### config.mk
export PLATFORM = asap7
export DESIGN_NAME = seg7_scan_decoder
export DESIGN_NICKNAME = d
export VERILOG_FILES = /design/src/rtl/seg7_scan_decoder.sv
export SDC_FILE = /design/constraint.sdc
export NUM_CORES = 1
export LEC_CHECK = 0
export BUFFER_PORTS_ARGS = -buffer_cell BUFx2_ASAP7_75t_R
export CORE_MARGIN = 1
export CORE_UTILIZATION = 62
export CORNER = WC
export DETAILED_ROUTE_END_ITERATION = 8
export PLACE_DENSITY = 0.87
export SLEW_MARGIN = 30
export SYNTH_ARGS = -nofsm -noshare
export SYNTH_HDL_FRONTEND = slang
export SYNTH_SLANG_ARGS = --single-unit
### constraint.sdc
# times in ps, capacitances in fF
create_clock -name clk -period 626 [get_ports clk]
set_clock_uncertainty 5 [all_clocks]
set_input_delay 31.3 -clock clk [delete_from_list [all_inputs] [get_ports clk]]
set_output_delay 31.3 -clock clk [all_outputs]
set_load 2 [all_outputs]
### src/rtl/seg7_scan_decoder.sv
// ============================================================================
// Module      : seg7_scan_decoder
// Description : Snoops a multiplexed 7-segment bus, qualifies each digit's
//               pattern by repeated identical samples and decodes it to BCD.
//               Optional macro SEG7_DP_DECODE_EN enables decimal-point decode.
// Revision    : 1.0 - initial release
// ============================================================================
`default_nettype none

module seg7_scan_decoder #(
    parameter int NUM_DIGITS = 4,
    parameter int STABLE_CNT = 3
) (
    input  logic                      clk,
    input  logic                      rst,
    input  logic                      sample_en,
    input  logic [NUM_DIGITS-1:0]     an_in,
    input  logic [7:0]                seg_in,
    output logic [4*NUM_DIGITS-1:0]   bcd_out,
    output logic [NUM_DIGITS-1:0]     dp_out,
    output logic [NUM_DIGITS-1:0]     digit_err,
    output logic                      frame_valid
);

    localparam int         c_KEY_W      = NUM_DIGITS + 8;
    localparam logic [0:0] c_ST_ACQUIRE = 1'b0;
    localparam logic [0:0] c_ST_LOCKED  = 1'b1;

`ifdef SEG7_DP_DECODE_EN
    localparam logic c_DP_EN = 1'b1;
`else
    localparam logic c_DP_EN = 1'b0;
`endif

    logic [0:0]              r_state_q, w_state_d;
    logic [3:0]              r_cnt_q,   w_cnt_d;
    logic [c_KEY_W-1:0]      r_prev_q,  w_prev_d;
    logic [4*NUM_DIGITS-1:0] r_bcd_q,   w_bcd_d;
    logic [NUM_DIGITS-1:0]   r_dp_q,    w_dp_d;
    logic [NUM_DIGITS-1:0]   r_err_q,   w_err_d;
    logic [NUM_DIGITS-1:0]   r_seen_q,  w_seen_d;
    logic                    r_fv_q,    w_fv_d;

    logic                    w_dp_bit;
    logic [c_KEY_W-1:0]      w_key;
    logic                    w_onehot;
    logic                    w_match;
    logic [3:0]              w_cnt_inc;
    logic                    w_commit;
    logic [3:0]              w_dec_val;
    logic                    w_dec_err;

    // With DP decode disabled the dp bit is masked out of the key, so toggling it never breaks qualification.
    assign w_dp_bit  = seg_in[7] & c_DP_EN;
    assign w_key     = {an_in, w_dp_bit, seg_in[6:0]};
    assign w_onehot  = ($countones(an_in) == 1);
    assign w_match   = (w_key == r_prev_q);
    assign w_cnt_inc = w_match ? (r_cnt_q + 4'd1) : 4'd1;

    always_ff @(posedge clk) begin
        if (rst) begin
            r_state_q <= c_ST_ACQUIRE;
        end else begin
            r_state_q <= w_state_d;
        end
    end

    always_comb begin
        w_state_d = r_state_q;
        w_cnt_d   = r_cnt_q;
        w_prev_d  = r_prev_q;
        w_commit  = 1'b0;
        if (sample_en) begin
            if (!w_onehot) begin
                w_state_d = c_ST_ACQUIRE;
                w_cnt_d   = 4'd0;
                w_prev_d  = '0;
            end else if (!((r_state_q == c_ST_LOCKED) && w_match)) begin
                w_prev_d = w_key;
                w_cnt_d  = w_cnt_inc;
                if (w_cnt_inc >= 4'(STABLE_CNT)) begin
                    w_commit  = 1'b1;
                    w_state_d = c_ST_LOCKED;
                end else begin
                    w_state_d = c_ST_ACQUIRE;
                end
            end
        end
    end

    always_comb begin
        w_dec_val = 4'hE;
        w_dec_err = 1'b0;
        case (seg_in[6:0])
            7'h3F:   w_dec_val = 4'h0;
            7'h06:   w_dec_val = 4'h1;
            7'h5B:   w_dec_val = 4'h2;
            7'h4F:   w_dec_val = 4'h3;
            7'h66:   w_dec_val = 4'h4;
            7'h6D:   w_dec_val = 4'h5;
            7'h7D:   w_dec_val = 4'h6;
            7'h07:   w_dec_val = 4'h7;
            7'h7F:   w_dec_val = 4'h8;
            7'h67:   w_dec_val = 4'h9;
            7'h00:   w_dec_val = 4'hF;
            default: begin
                w_dec_val = 4'hE;
                w_dec_err = 1'b1;
            end
        endcase
    end

    always_comb begin
        w_bcd_d  = r_bcd_q;
        w_dp_d   = r_dp_q;
        w_err_d  = r_err_q;
        w_seen_d = r_seen_q;
        w_fv_d   = 1'b0;
        if (w_commit) begin
            for (int d = 0; d < NUM_DIGITS; d++) begin
                if (an_in[d]) begin
                    w_bcd_d[4*d +: 4] = w_dec_val;
                    w_dp_d[d]         = w_dp_bit;
                    w_err_d[d]        = w_dec_err;
                end
            end
            // The commit that completes the frame pulses once and restarts tracking.
            w_seen_d = r_seen_q | an_in;
            if (&w_seen_d) begin
                w_fv_d   = 1'b1;
                w_seen_d = '0;
            end
        end
    end

    always_ff @(posedge clk) begin
        if (rst) begin
            r_cnt_q  <= 4'd0;
            r_prev_q <= '0;
            r_bcd_q  <= {NUM_DIGITS{4'hF}};
            r_dp_q   <= '0;
            r_err_q  <= '0;
            r_seen_q <= '0;
            r_fv_q   <= 1'b0;
        end else begin
            r_cnt_q  <= w_cnt_d;
            r_prev_q <= w_prev_d;
            r_bcd_q  <= w_bcd_d;
            r_dp_q   <= w_dp_d;
            r_err_q  <= w_err_d;
            r_seen_q <= w_seen_d;
            r_fv_q   <= w_fv_d;
        end
    end

    assign bcd_out     = r_bcd_q;
    assign dp_out      = r_dp_q;
    assign digit_err   = r_err_q;
    assign frame_valid = r_fv_q;

endmodule

`default_nettype wire

======== Yosys cells after proc, flatten, opt, wreduce, memory -nomap -nowiden ========
Cells that the tools add are included.
cells by class
  add/sub/neg operators ................... 4
  $lt $le $gt $ge ......................... 1
  eq/ne operators ......................... 13
  muxes and demuxes ....................... 15
  bitwise operators ....................... 2
  reductions and logical operators ........ 10
operators by type and width
  cell                                                                    number
  7-bit equality test (second input constant)                             7
  4-bit one-hot mux with 11 select lines                                  1
  12-bit 2-to-1 mux                                                       2
  4-bit 2-to-1 mux                                                        4
  7-bit by 3-bit equality test with 1-bit output (second input constant)  2
  12-bit equality test                                                    1
  11-bit OR reduction                                                     1
  2-bit AND reduction                                                     5
  1-bit 2-to-1 mux                                                        8
  7-bit by 6-bit equality test with 1-bit output (second input constant)  1
  7-bit zero test                                                         1
  1-bit by 1-bit adder with 2-bit output                                  2
  4-bit by 1-bit adder with 4-bit output (second input constant)          1
  4-bit by 2-bit >= comparator with 1-bit output (second input constant)  1
  4-bit OR                                                                1
  4-bit AND reduction                                                     1
  2-bit by 2-bit adder with 3-bit output                                  1
  3-bit by 1-bit equality test with 1-bit output (second input constant)  1
  2-bit != test (second input constant)                                   1
  2-bit OR reduction                                                      1
  1-bit logical AND                                                       1
  1-bit NOT                                                               1
word-level totals
  bits in registers ....................... 42
  input bits .............................. 15
  output and inout bits ................... 25
  word-level logic and storage cells ...... 58

======== Logic depth before layout (Yosys ltp) ========
Gate-level depths: netlist of run 1.
  depth in word-level cells ............... 9
  mapped depth ............................ 9
  gate-level depth less buffers ........... 6

======== Worst setup path before layout of run 1 ========
No wires, ideal clock.
  path kind ............................... register to register
  start ................................... register r_prev_q[1]
  end ..................................... register r_seen_q[0]
  setup time .............................. 10.9 ps
  arrival time ............................ 423.3 ps
  required time ........................... 610.1 ps
  setup slack ............................. 186.8 ps
  cell stages (with the launch flop) ...... 8
  path buffers ............................ 1
  period minus slack after synthesis ...... 439.2 ps
  path through ............................ DFFHQNx1 XOR2x1 AND4x1 AND5x1 BUFx6f AND4x2 AO21x2 AOI21x1
between the ends
  word-level cells in the longest chain between the ends .. 7
  elaborated cells between the ends (all ways) .. 8
  those cells by class .................... order compare: 1; eq/ne: 1; mux: 5; reduce/logical: 1
RTL lines
  what                                            line  text
  start, declared                                 37    logic [c_KEY_W-1:0] r_prev_q, w_prev_d;
  start signal, assigned                          147   r_prev_q <= w_prev_d;
  12-bit equality test (*)                        57    assign w_match = (w_key == r_prev_q);
  4-bit 2-to-1 mux                                58    assign w_cnt_inc = w_match ? (r_cnt_q + 4'd1) : 4'd1;
  4-bit by 2-bit >= comparator with 1-bit output  81    if (w_cnt_inc >= 4'(STABLE_CNT)) begin
  1-bit 2-to-1 mux                                81
  1-bit 2-to-1 mux (*)                            78    end else if (!((r_state_q == c_ST_LOCKED) && w_match)) begin
  1-bit 2-to-1 mux (*)                            74    if (!w_onehot) begin
  1-bit 2-to-1 mux (*)                            73    if (sample_en) begin
  end signal, assigned                            151   r_seen_q <= w_seen_d;
  end, declared                                   41    logic [NUM_DIGITS-1:0] r_seen_q, w_seen_d;
Every way passes the cells marked *; elsewhere a longest branch is shown, timed or not.
A chain may end at the register's enable or synchronous reset.

======== Worst setup path in the final report of run 1 ========
  start ................................... register r_prev_q[11]
  end ..................................... register r_seen_q[1]
The elaborated chain is that of the path after synthesis.

==> tab_implementation.tex, run 1 <==
\begin{tabular}{lr}
\hline
Metric & Value \\
\hline
\multicolumn{2}{l}{\textbf{Floorplan}} \\
DIE WIDTH & 9.38 um \\
Overall die area & 87.9 um2 \\
Number of rows created at floorplan & 27 \\
Vertical die dimension & 9.38 um \\
Placeable core area & 53.5 um2 \\
Number of top-level pins & 40 \\
Initial core utilization & 0.630 \\
\multicolumn{2}{l}{\textbf{Drt}} \\
Total number of vias & 2,283 \\
Initial DRC Count & 43 \\
Drt pass-1 iters & 2 \\
Number of vias per cell & 6.52 \\
Post-route DRC & 0 \\
Post-Route WL & 546 um \\
ANT nets after route & 0 \\
Per-cell routed wire length & 1.56 um \\
\multicolumn{2}{l}{\textbf{Clock network}} \\
Clock buffer depth & 2 \\
Post-CTS setup buffer count & 0 \\
Register clock-pin slew on the reported worst setup and hold paths & 58 ps \\
H-tree lvl count & 2 \\
Num CTS Buffers & 5 \\
Worst skew pair latency & 80 ps \\
Clock Sink Count & 41 \\
Root Buffer & BUFx2 \\
Clock tree from TritonCTS & done \\
\multicolumn{2}{l}{\textbf{Yosys}} \\
Sequential area share after synthesis & 0.355 \\
Post-synthesis instance area & 33.7 um2 \\
Gate count after technology mapping & 259 \\
Async S/R FF share, synth & 0 \\
Top FF cell, synth & DFFHQNx1 \\
Simple-gate area share of the yosys netlist & 0.265 \\
Mean Syn Cell Area & 0.130 um2 \\
Count of synthesis-stage warnings from yosys & 1 \\
Post-synthesis share of cell area spent on full adders, half adders and majority gates & 0 \\
Largest family of logic cells by synthesized area & simple AND/OR/NAND/NOR gates \\
Cell variety after synth & 38 \\
Compound-gate portion of the synthesized area & 0.190 \\
Post-synthesis share of cell area spent on xor and xnor gates & 0.0610 \\
Post-synthesis register bit count & 41 \\
\multicolumn{2}{l}{\textbf{Worst setup path}} \\
FF-to-FF path depth & 6 \\
Beginning of the critical path & r\_prev\_q[11] \\
FF-to-FF End & r\_seen\_q[1] \\
Minimum setup slack among reg-to-reg paths & 126 ps \\
Startpoint type of the worst setup path & flop \\
Highest fanout seen on the critical path & 11 \\
Type of element capturing the critical path & flop \\
Endpoint arrival time on the critical path & 572 ps \\
Worst setup path end & r\_seen\_q[1] \\
Worst path required time & 698 ps \\
Setup CP Type & flop to flop \\
Startpoint of the worst register-to-register path & r\_prev\_q[11] \\
\multicolumn{2}{l}{\textbf{Finish}} \\
Final core utilization & 0.699 \\
Fill cell instance count of the final layout & 268 \\
Antenna Diode Count & 0 \\
Layout overhead on the synthesized area & 11.0\% \\
Share of final-layout standard cells stronger than drive strength 1 & 0.314 \\
Post-layout net count & 310 \\
\multicolumn{2}{l}{\textbf{STA}} \\
Min Tclk post-route & 500 ps \\
Max frequency & 2.00 GHz \\
Worst-margin pin slew & 173 ps \\
TNS Setup & 0 ps \\
Endpoints failing setup & 0 \\
Unrepaired setup endpoints after global routing & no \\
Final period utilization & 0.799 \\
Final hold vios & 0 \\
Relative max-transition margin & 0.459 \\
Number of pins exceeding their max-slew limit in the final report & 0 \\
\multicolumn{2}{l}{\textbf{GRT}} \\
Global-route total usage across every layer & 0.0797 \\
First-pass GRT wire length & 912 um \\
Total congestion overflow & 0 \\
Via count of the first global-routing pass & 2,168 \\
Maximum number of pins on one net before global-route repair & 28 \\
\multicolumn{2}{l}{\textbf{Power and ir drop}} \\
Static Leakage & 0.439 uW \\
Largest vdd supply drop & 1020 uV \\
Power per unit of standard cell area & 2860 mW/mm2 \\
\multicolumn{2}{l}{\textbf{Outcome}} \\
Result of the run & finished clean \\
\multicolumn{2}{l}{\textbf{Run}} \\
Max-cap violations & 0 \\
\multicolumn{2}{l}{\textbf{Placement}} \\
IO buf count & 34 \\
Final Wtd Congestion & 0.505 \\
Post-detailed-placement half-perimeter wirelength & 401 um \\
\multicolumn{2}{l}{\textbf{Hold path}} \\
Path type of the worst min-delay path & input pin to flop \\
Count of cells along the worst hold path & 3 \\
\hline
\end{tabular}
where the power goes:
group	internal [uW]	switching [uW]	leakage (uW)
registers	61.3	0.435	0.117
clock network	12.8	20.0	0.0111
logic	4.82	7.27	0.311
metal layers:
layer  track usage  vias up  wire (um)
M1               -      931          -
M6               0        0          0
M7               0        -          0
M3           0.166      134        264
M5          0.0358        0         23
M4          0.0267       23         49
M2           0.159     1195        209
cells by family after synthesis:
group	Yosys count
buf+inv	71
flops	41
compound gates	56
other cells	1
simple gates	78
xor+xnor	12
cell type report:
cell class                 instances  area (um2)  area share
multi-input combinational        146        17.4       0.466
sequential                        41        12.0       0.319
timing repair buffer              46        3.35      0.0896
inverter                          51        2.23      0.0596
tap                               54        1.57      0.0421
clock buffer                       6       0.569      0.0152
tie                                4       0.175     0.00467
clock inverter                     2       0.146     0.00390
worst max-delay path, cell delays in order (launching register included):
cell and delay [ps]:
DFFHQNx1 100, XOR2x1 39, AND4x1 48, AND5x1 118
AND4x2 108, AO21x2 58, AOI21x1 19
worst min path at each step:
stage | start | end
after global placement | r_seen_q[3] | r_seen_q[3]
after floorplan | an_in[0] | r_prev_q[8]
after global routing | seg_in[0] | r_prev_q[0]
after CTS | seg_in[1] | r_prev_q[1]
after detailed placement | r_seen_q[2] | r_seen_q[2]
final | seg_in[1] | r_prev_q[1]
registers in the layout, summed over array words and instances, names as in the netlist:
name and flops:
digit_err 4, r_seen_q 4, frame_valid 1, bcd_out 16, r_state_q 1, r_cnt_q 4, r_prev_q 11
cells in the final DEF (no fill, tap or decap), drive strengths merged, types with 6 or more instances in the layout:
cell type  instances
AND4               9
AO21              11
OR4                7
AOI21              6
OA21              18
AND5               6
INV               53
XOR2              11
BUF               52
NAND2             13
DFFHQN            41
AO22              13
OR3               24
timing repair:
item,in CTS,in global routing
hold buffers,12,0
setup endpoints to repair,0,0
gates resized for setup,0,0
hold endpoints to repair,14,0
metrics by stage:
stage | worst slack (ps) | area (um2) | power [uW] | instances | hold slack [ps]
6_report | 126 | 37.4 | 107 | 350 | 16.4
5_1_grt | 111 | 37.4 | 110 | 350 | 10.5
4_1_cts | 124 | 37.4 | 107 | 350 | 14.0
3_5_place_dp | 130 | 35.8 | 75.8 | 330 | 73.8
3_3_place_gp | 138 | 35.8 | 75.7 | 330 | 71.7
2_1_floorplan | 187 | 33.9 | 75.3 | 262 | 40.0
synthesized netlist by cell type (2+ instances only):
| cell | number | area share |
|---|---|---|
| BUFx2 | 12 | 0.026 |
| AND4x1 | 8 | 0.024 |
| AOI21x1 | 6 | 0.021 |
| OR3x1 | 24 | 0.062 |
| NAND2x2 | 4 | 0.017 |
| NOR2x1 | 3 | 0.0078 |
| AND5x2 | 4 | 0.035 |
| BUFx6f | 5 | 0.022 |
| AND3x1 | 2 | 0.0052 |
| NOR3x1 | 4 | 0.019 |
| AO22x1 | 13 | 0.051 |
| AO21x1 | 10 | 0.026 |
| INVx1 | 51 | 0.066 |
| NAND3x1 | 3 | 0.014 |
| OR2x2 | 2 | 0.0052 |
| OR4x1 | 7 | 0.021 |
| XOR2x2 | 3 | 0.014 |
| AOI211x1 | 2 | 0.010 |
| NAND2x1 | 9 | 0.023 |
| OR5x1 | 2 | 0.0069 |
| DFFHQNx1 | 41 | 0.35 |
| OA211x2 | 2 | 0.0069 |
| XOR2x1 | 8 | 0.042 |
| AND2x2 | 2 | 0.0052 |
| OA21x2 | 18 | 0.054 |
| AND5x1 | 2 | 0.0069 |
No activity file was read; power rests on OpenSTA's default activity.
==> inputs of run 2 (changes only) <==
--- a/config.mk
+++ b/config.mk
@@ -7,10 +7,10 @@
 export LEC_CHECK = 0
 export BUFFER_PORTS_ARGS = -buffer_cell BUFx2_ASAP7_75t_R
 export CORE_MARGIN = 1
-export CORE_UTILIZATION = 62
+export CORE_UTILIZATION = 52
 export CORNER = WC
 export DETAILED_ROUTE_END_ITERATION = 8
-export PLACE_DENSITY = 0.87
+export PLACE_DENSITY = 0.78
 export SLEW_MARGIN = 30
 export SYNTH_ARGS = -nofsm -noshare
 export SYNTH_HDL_FRONTEND = slang
==> constraint.sdc (replaced) <==
# times in ps, capacitances in fF
create_clock -name clk -period 410 [get_ports clk]
set_clock_uncertainty 5 [all_clocks]
set_input_delay 20.5 -clock clk [delete_from_list [all_inputs] [get_ports clk]]
set_output_delay 20.5 -clock clk [all_outputs]
set_load 2 [all_outputs]
==> run 2 against run 1 <==
The run now ends with negative setup slack unresolved. Cell area grew 11%. Via count grew 9.4%. Clock power grew 110%. Largest cell class unchanged. Largest power group unchanged.
==> tab_implementation.tex, run 2 (same netlist as run 1, synthesis figures left out) <==
\begin{tabular}{lr}
\hline
Metric & Value \\
\hline
\multicolumn{2}{l}{\textbf{Finish}} \\
Most frequent cells in the layout & 84 x BUFx2, 51 x INVx1, 41 x DFFHQNx1, 24 x OR3x1, 19 x OA21x2 (was 51 x INVx1, 51 x BUFx2, 41 x DFFHQNx1, 24 x OR3x1, 18 x OA21x2) \\
Post-layout net count & 351 (was 310) \\
Fill cell instance count of the final layout & 323 (was 268) \\
Post-route standard cell area excluding fillers & 41.4 um2 (was 37.4 um2) \\
Share of final-layout standard cells stronger than drive strength 1 & 0.409 (was 0.314) \\
Most common cell after layout, fill and taps aside & BUFx2 \\
Post-layout instance count excluding filler cells & 395 (was 350) \\
Layout overhead on the synthesized area & 22.9\% (was 11.0\%) \\
Final core utilization & 0.662 (was 0.699) \\
Flip-flop count of the largest register after layout & 16 (unchanged) \\
Antenna Diode Count & 0 (unchanged) \\
\multicolumn{2}{l}{\textbf{Floorplan}} \\
Initial core utilization & 0.539 (was 0.630) \\
DIE WIDTH & 10.1 um (was 9.38 um) \\
Placeable core area & 62.6 um2 (was 53.5 um2) \\
Vertical die dimension & 10.1 um (was 9.38 um) \\
Overall die area & 101 um2 (was 87.9 um2) \\
Number of rows created at floorplan & 29 (was 27) \\
Number of top-level pins & 40 (unchanged) \\
\multicolumn{2}{l}{\textbf{Worst setup path}} \\
Setup CP Type & flop to flop (unchanged) \\
Worst stage delay on the critical path & 102 ps (was 118 ps) \\
Type of element capturing the critical path & flop (unchanged) \\
Endpoint arrival time on the critical path & 528 ps (was 572 ps) \\
List of cells traversed by the critical path & XOR2x1 -> AND4x1 -> AND5x2 -> AND4x2 -> AO21x2 -> AOI21x1 (was XOR2x1 -> AND4x1 -> AND5x1 -> AND4x2 -> AO21x2 -> AOI21x1) \\
Worst path required time & 491 ps (was 698 ps) \\
Cell type of the slowest stage on the worst timing path & DFFHQNx1 (was AND5x1) \\
Highest fanout seen on the critical path & 7 (was 11) \\
Startpoint type of the worst setup path & flop (unchanged) \\
\multicolumn{2}{l}{\textbf{Drt}} \\
Drt pass-1 iters & 3 (was 2) \\
ANT nets after route & 0 (unchanged) \\
Per-cell routed wire length & 1.55 um (was 1.56 um) \\
Post-route DRC & 0 (unchanged) \\
Top layer reached by signal wires & M5 (unchanged) \\
Initial DRC Count & 68 (was 43) \\
Total M4 wirelength after detailed routing & 63 um (was 49 um) \\
Post-Route WL & 613 um (was 546 um) \\
Number of vias per cell & 6.32 (was 6.52) \\
M3 wirelength from detailed routing & 302 um (was 264 um) \\
M2 Wirelength & 232 um (was 209 um) \\
Total number of vias & 2,498 (was 2,283) \\
\multicolumn{2}{l}{\textbf{Clock network}} \\
Clock tree from TritonCTS & done (unchanged) \\
Clock buffer depth & 2 (unchanged) \\
H-tree lvl count & 2 (unchanged) \\
Worst skew pair latency & 87 ps (was 80 ps) \\
Root Buffer & BUFx2 (unchanged) \\
Num CTS Buffers & 5 (unchanged) \\
Register clock-pin slew on the reported worst setup and hold paths & 69 ps (was 58 ps) \\
Clock Sink Count & 41 (unchanged) \\
\multicolumn{2}{l}{\textbf{Placement}} \\
Final Wtd Congestion & 0.513 (was 0.505) \\
IO buf count & 34 (unchanged) \\
Instance area at placement & 38.4 um2 (was 35.8 um2) \\
DP Cell Count & 365 (was 330) \\
Post-detailed-placement half-perimeter wirelength & 459 um (was 401 um) \\
\multicolumn{2}{l}{\textbf{Hold path}} \\
Path type of the worst min-delay path & input pin to flop (unchanged) \\
\multicolumn{2}{l}{\textbf{Run}} \\
Max-cap violations & 0 (unchanged) \\
\multicolumn{2}{l}{\textbf{STA}} \\
Worst Slack Setup Final & -36.4 ps (was 126 ps) \\
Max frequency & 2.24 GHz (was 2.00 GHz) \\
Unrepaired setup endpoints after global routing & yes (was no) \\
Min Tclk post-route & 446 ps (was 500 ps) \\
Worst-margin pin slew & 158 ps (was 173 ps) \\
Final worst hold slack & 7.90 ps (was 16.4 ps) \\
TNS Setup & -1118 ps (was 0 ps) \\
Final period utilization & 1.09 (was 0.799) \\
Relative max-transition margin & 0.507 (was 0.459) \\
Final hold vios & 0 (unchanged) \\
Number of pins exceeding their max-slew limit in the final report & 0 (unchanged) \\
Endpoints failing setup & 41 (was 0) \\
\multicolumn{2}{l}{\textbf{GRT}} \\
Maximum number of pins on one net before global-route repair & 27 (was 28) \\
First-pass GRT wire length & 1.03 mm (was 912 um) \\
Global-route total usage across every layer & 0.0785 (was 0.0797) \\
Via count of the first global-routing pass & 2,353 (was 2,168) \\
Total congestion overflow & 0 (unchanged) \\
\multicolumn{2}{l}{\textbf{Power and ir drop}} \\
Largest vdd supply drop & 1980 uV (was 1020 uV) \\
Static Leakage & 0.523 uW (was 0.439 uW) \\
Power per unit of standard cell area & 4470 mW/mm2 (was 2860 mW/mm2) \\
\multicolumn{2}{l}{\textbf{Outcome}} \\
Violations in the final reports & negative setup slack \\
Result of the run & complete, but fails checks (was finished clean) \\
\hline
\end{tabular}
[run 2: changes by cell type in the layout (fill, tap and decap cells not counted), moves of 2 or more]
cell,previous run,this run
AO22x1,13,10
INVx3,2,0
INVx6,0,2
BUFx2,51,84
BUFx3,0,3
BUFx6f,0,4
AO22x2,0,3
[run 2: stage by stage]
step	worst slack [ps]	power, uW
after floorplan	-26.5	115
after global placement	-44.4	118
after detailed placement	-52.0	118
after CTS	-33.7	185
after global routing	-44.6	189
final	-36.4	185
[run 2: per-layer routing]
layer / global-route usage / up-vias
M7: 0 / -
M6: 0 / 0
M5: 0.0209 / 0
M4: 0.0318 / 23
M3: 0.162 / 137
M2: 0.166 / 1323
M1: - / 1015
[run 2: critical path, delay by kind of cell (launching register included)]
| kind | cells | cell delay (ps) |
|---|---|---|
| AND/OR/NAND/NOR | 3 | 223 |
| flip-flops | 1 | 102 |
| AO/OA/AOI/OAI | 2 | 77 |
| XOR/XNOR | 1 | 38 |
[run 2: power breakdown]
part,internal [uW],total [uW],switching [uW]
Combinational,10.1,22.9,12.4
Clock,32.2,67.7,35.5
Sequential,93.8,94.5,0.655
[run 2: final timing paths]
| check | start | end | slack (ps) | cells past startpoint |
|---|---|---|---|---|
| max | r_prev_q[6] | r_seen_q[2] | -36 | 6 |
| min | rst | r_cnt_q[2] | 8 | 4 |
| max reg2reg | r_prev_q[6] | r_seen_q[2] | -36 | 6 |
| min reg2reg | r_seen_q[2] | r_seen_q[2] | 70 | 1 |
[run 2: what timing repair did]
| item | 4_1_cts | 5_1_grt |
|---|---|---|
| pin swaps | 12 | 11 |
| endpoints found under the hold margin | 17 | 0 |
| setup buffers | 3 | 1 |
| resized for setup | 8 | 0 |
| endpoints found under the setup margin | 41 | 41 |
| cloned | 1 | 0 |
| hold buffers | 17 | 0 |
[run 2: final cells by class]
cell class	count	area (um2)	share of cell area
tap	58	1.69	0.0408
multi-input combinational	147	17.7	0.428
inverter	51	2.23	0.0538
clock buffer	6	0.802	0.0194
sequential	41	12.0	0.289
timing repair buffer	86	6.60	0.159
clock inverter	2	0.233	0.00563
tie	4	0.175	0.00422
==> inputs of run 3 (changes only) <==
--- a/config.mk
+++ b/config.mk
@@ -5,12 +5,13 @@
 export SDC_FILE = /design/constraint.sdc
 export NUM_CORES = 1
 export LEC_CHECK = 0
+export ABC_AREA = 1
 export BUFFER_PORTS_ARGS = -buffer_cell BUFx2_ASAP7_75t_R
 export CORE_MARGIN = 1
-export CORE_UTILIZATION = 52
+export CORE_UTILIZATION = 53
 export CORNER = WC
 export DETAILED_ROUTE_END_ITERATION = 8
-export PLACE_DENSITY = 0.78
+export PLACE_DENSITY = 0.79
 export SLEW_MARGIN = 30
 export SYNTH_ARGS = -nofsm -noshare
 export SYNTH_HDL_FRONTEND = slang
==> run 3 against run 2 <==
Fmax decreased by 7.9%. Non-clock buffer count up 19. Clock power is 3.0% lower. The flow still finishes with violations (negative setup slack). Via count grew 11%. Critical path depth rose by 5.
==> tab_implementation.tex, run 3 <==
\begin{tabular}{lr}
\hline
Metric & Value \\
\hline
\multicolumn{2}{l}{\textbf{Worst setup path}} \\
Highest fanout seen on the critical path & 7 (unchanged) \\
Type of element capturing the critical path & flop (unchanged) \\
FF-to-FF path depth & 11 (was 6) \\
FF-to-FF End & bcd\_out[2] (was r\_seen\_q[2]) \\
Minimum setup slack among reg-to-reg paths & -75 ps (was -36 ps) \\
Worst path required time & 467 ps (was 491 ps) \\
Startpoint type of the worst setup path & flop (unchanged) \\
Startpoint of the worst register-to-register path & r\_prev\_q[8] (was r\_prev\_q[6]) \\
Setup CP Type & flop to flop (unchanged) \\
Endpoint arrival time on the critical path & 542 ps (was 528 ps) \\
\multicolumn{2}{l}{\textbf{Placement}} \\
IO buf count & 34 (unchanged) \\
Instance area at placement & 47.7 um2 (was 38.4 um2) \\
Final Wtd Congestion & 0.561 (was 0.513) \\
Post-detailed-placement half-perimeter wirelength & 567 um (was 459 um) \\
\multicolumn{2}{l}{\textbf{Finish}} \\
Share of final-layout standard cells stronger than drive strength 1 & 0.485 (was 0.409) \\
Most frequent cells in the layout & 94 x BUFx2, 41 x DFFHQNx1, 37 x INVx1, 31 x AOI21x1, 29 x NAND2x2 (was 84 x BUFx2, 51 x INVx1, 41 x DFFHQNx1, 24 x OR3x1, 19 x OA21x2) \\
Layout overhead on the synthesized area & 28.8\% (was 22.9\%) \\
Post-route standard cell area excluding fillers & 50.1 um2 (was 41.4 um2) \\
Flip-flop count of the largest register after layout & 16 (unchanged) \\
Register area & 12.0 um2 (unchanged) \\
Antenna Diode Count & 0 (unchanged) \\
Most common cell after layout, fill and taps aside & BUFx2 (unchanged) \\
Final core utilization & 0.702 (was 0.662) \\
Area used by multi-input combinational logic & 24.5 um2 (was 17.7 um2) \\
Fill cell instance count of the final layout & 383 (was 323) \\
Post-layout net count & 420 (was 351) \\
\multicolumn{2}{l}{\textbf{GRT}} \\
Maximum number of pins on one net before global-route repair & 23 (was 27) \\
First-pass GRT wire length & 1.20 mm (was 1.03 mm) \\
Total congestion overflow & 0 (unchanged) \\
Global-route total usage across every layer & 0.0831 (was 0.0785) \\
Via count of the first global-routing pass & 2,683 (was 2,353) \\
\multicolumn{2}{l}{\textbf{Power and ir drop}} \\
Sum of internal, switching and leakage power & 205 uW (was 185 uW) \\
Cell Int Power & 145 uW (was 136 uW) \\
Net switching power & 59.8 uW (was 48.5 uW) \\
Largest vdd supply drop & 1500 uV (was 1980 uV) \\
Fraction of power consumed by sequential logic & 0.464 (was 0.511) \\
Switching Share & 0.292 (was 0.262) \\
Static Leakage & 0.630 uW (was 0.523 uW) \\
Power per unit of standard cell area & 4090 mW/mm2 (was 4470 mW/mm2) \\
Relative contribution of the clock network to total power & 0.320 (was 0.365) \\
Combinational power share & 0.216 (was 0.124) \\
\multicolumn{2}{l}{\textbf{STA}} \\
Worst Slack Setup Final & -74.6 ps (was -36.4 ps) \\
TNS Setup & -2658 ps (was -1118 ps) \\
Final hold vios & 0 (unchanged) \\
Endpoints failing setup & 41 (unchanged) \\
Relative max-transition margin & 0.370 (was 0.507) \\
Number of pins exceeding their max-slew limit in the final report & 0 (unchanged) \\
Unrepaired setup endpoints after global routing & yes (unchanged) \\
Max frequency & 2.06 GHz (was 2.24 GHz) \\
Final period utilization & 1.18 (was 1.09) \\
Min Tclk post-route & 485 ps (was 446 ps) \\
Worst-margin pin slew & 202 ps (was 158 ps) \\
\multicolumn{2}{l}{\textbf{Clock network}} \\
H-tree lvl count & 2 (unchanged) \\
Register clock-pin slew on the reported worst setup and hold paths & 68 ps (was 69 ps) \\
Clock tree from TritonCTS & done (unchanged) \\
Root Buffer & BUFx2 (unchanged) \\
Num CTS Buffers & 5 (unchanged) \\
Clock buffer depth & 2 (unchanged) \\
Clock Sink Count & 41 (unchanged) \\
Worst skew pair latency & 83 ps (was 87 ps) \\
\multicolumn{2}{l}{\textbf{Yosys}} \\
Post-synthesis instance area & 38.9 um2 (was 33.7 um2) \\
Mean Syn Cell Area & 0.129 um2 (was 0.130 um2) \\
Cell variety after synth & 32 (was 38) \\
Count of synthesis-stage warnings from yosys & 1 (unchanged) \\
Ranking of synthesized cells by instance count & 41 x DFFHQNx1, 41 x INVx1, 34 x NAND2x1 (was 51 x INVx1, 41 x DFFHQNx1, 24 x OR3x1) \\
Post-synthesis register bit count & 41 (unchanged) \\
Top FF cell, synth & DFFHQNx1 (unchanged) \\
Cell accounting for the most synthesized area & DFFHQNx1 (unchanged) \\
Gate count after technology mapping & 301 (was 259) \\
Portion of synthesized cell area occupied by the leading cell type & 0.307 (was 0.355) \\
Largest cells by area after synthesis & DFFHQNx1 31\%, AOI21x1 9.3\%, NAND2x2 7.9\% (was DFFHQNx1 35\%, INVx1 6.6\%, OR3x1 6.2\%) \\
Async S/R FF share, synth & 0 (unchanged) \\
Sequential area share after synthesis & 0.307 (was 0.355) \\
\multicolumn{2}{l}{\textbf{Drt}} \\
Total number of vias & 2,762 (was 2,498) \\
Initial DRC Count & 29 (was 68) \\
Per-cell routed wire length & 1.53 um (was 1.55 um) \\
Number of vias per cell & 5.90 (was 6.32) \\
Post-Route WL & 714 um (was 613 um) \\
Drt pass-1 iters & 4 (was 3) \\
ANT nets after route & 0 (unchanged) \\
Post-route DRC & 0 (unchanged) \\
\multicolumn{2}{l}{\textbf{Hold path}} \\
Hold Path Origin & an\_in[3] (was rst) \\
Count of cells along the worst hold path & 4 (unchanged) \\
Path type of the worst min-delay path & input pin to flop (unchanged) \\
Worst Hold Path EP & digit\_err[3] (was r\_cnt\_q[2]) \\
\multicolumn{2}{l}{\textbf{Floorplan}} \\
Placeable core area & 71.4 um2 (was 62.6 um2) \\
Number of rows created at floorplan & 31 (was 29) \\
Initial core utilization & 0.545 (was 0.539) \\
DIE WIDTH & 10.6 um (was 10.1 um) \\
Overall die area & 112 um2 (was 101 um2) \\
Number of top-level pins & 40 (unchanged) \\
Vertical die dimension & 10.6 um (was 10.1 um) \\
\multicolumn{2}{l}{\textbf{Outcome}} \\
Violations in the final reports & negative setup slack (unchanged) \\
Result of the run & complete, but fails checks (unchanged) \\
\multicolumn{2}{l}{\textbf{Run}} \\
Max-cap violations & 0 (unchanged) \\
\hline
\end{tabular}
-- run 3: worst max-delay path: stages (launching register included) --
cell,delay (ps)
DFFHQNx1,104
XOR2x1,53
NAND2x2,28
NOR2x1,22
NAND3x1,40
NOR2x1,35
NAND2x1,26
AOI21x1,22
BUFx6f,42
NAND2x2,36
NAND2x1,26
NAND2x2,20
-- run 3: timing repair --
| action | in CTS | in global routing |
|---|---|---|
| pin swaps | 30 | 12 |
| endpoints found under the hold margin | 4 | 0 |
| gates resized for setup | 12 | 1 |
| setup endpoints to repair | 41 | 41 |
| setup buffers | 8 | 3 |
| hold buffers | 1 | 0 |
-- run 3: final cells by class --
cell class	count	area share
multi-input cells	201	0.488
inverters	47	0.0448
repair buffers	105	0.169
flip-flops and latches	41	0.239
clock inverters	2	0.00349
clock buffers	6	0.0160
tie cells	4	0.00349
well taps	62	0.0361
-- run 3: per-layer routing --
| layer | wire length, um | track usage | share of wire |
|---|---|---|---|
| M7 | 0 | 0 | 0 |
| M6 | 0 | 0 | 0 |
| M4 | 59 | 0.0245 | 0.083 |
| M3 | 368 | 0.180 | 0.52 |
| M2 | 269 | 0.180 | 0.38 |
| M5 | 17 | 0.0152 | 0.024 |
-- run 3: logic make-up (layout without fill, tap and decap cells) --
family,Yosys count,in the layout,share of synthesized area
other cells,1,4,0.00112
flops,41,41,0.307
compound gates,67,67,0.210
buf+inv,58,160,0.0810
xor+xnor,16,16,0.0663
simple gates,118,118,0.334
-- run 3: worst max path at each step --
| stage | startpoint | to | slack (ps) | cells past startpoint |
|---|---|---|---|---|
| floorplan | r_prev_q[2] | r_prev_q[5] | -53 | 9 |
| global placement | r_prev_q[8] | bcd_out[7] | -47 | 11 |
| detailed placement | r_prev_q[8] | bcd_out[11] | -62 | 11 |
| CTS | r_prev_q[2] | bcd_out[7] | -73 | 11 |
| global route | r_prev_q[8] | bcd_out[2] | -92 | 11 |
| finish | r_prev_q[8] | bcd_out[2] | -75 | 11 |
-- run 3: through the flow --
stage / instances / setup slack [ps] / hold slack, ps
finish: 468 / -74.6 / 5.49
global route: 468 / -92.2 / 3.05
CTS: 466 / -72.9 / 6.81
detailed placement: 449 / -62.4 / 72.8
global placement: 449 / -47.2 / 71.5
floorplan: 304 / -52.8 / 32.4
-- run 3: power by group through the flow --
stage	combinational (uW)	clock [uW]	sequential [uW]
5_1_grt	46.1	69.8	95.3
4_1_cts	44.1	66.2	95.2
6_report	44.2	65.7	95.2
2_1_floorplan	28.8	0	99.3
3_5_place_dp	41.3	0	99.1
3_3_place_gp	41.0	0	99.0
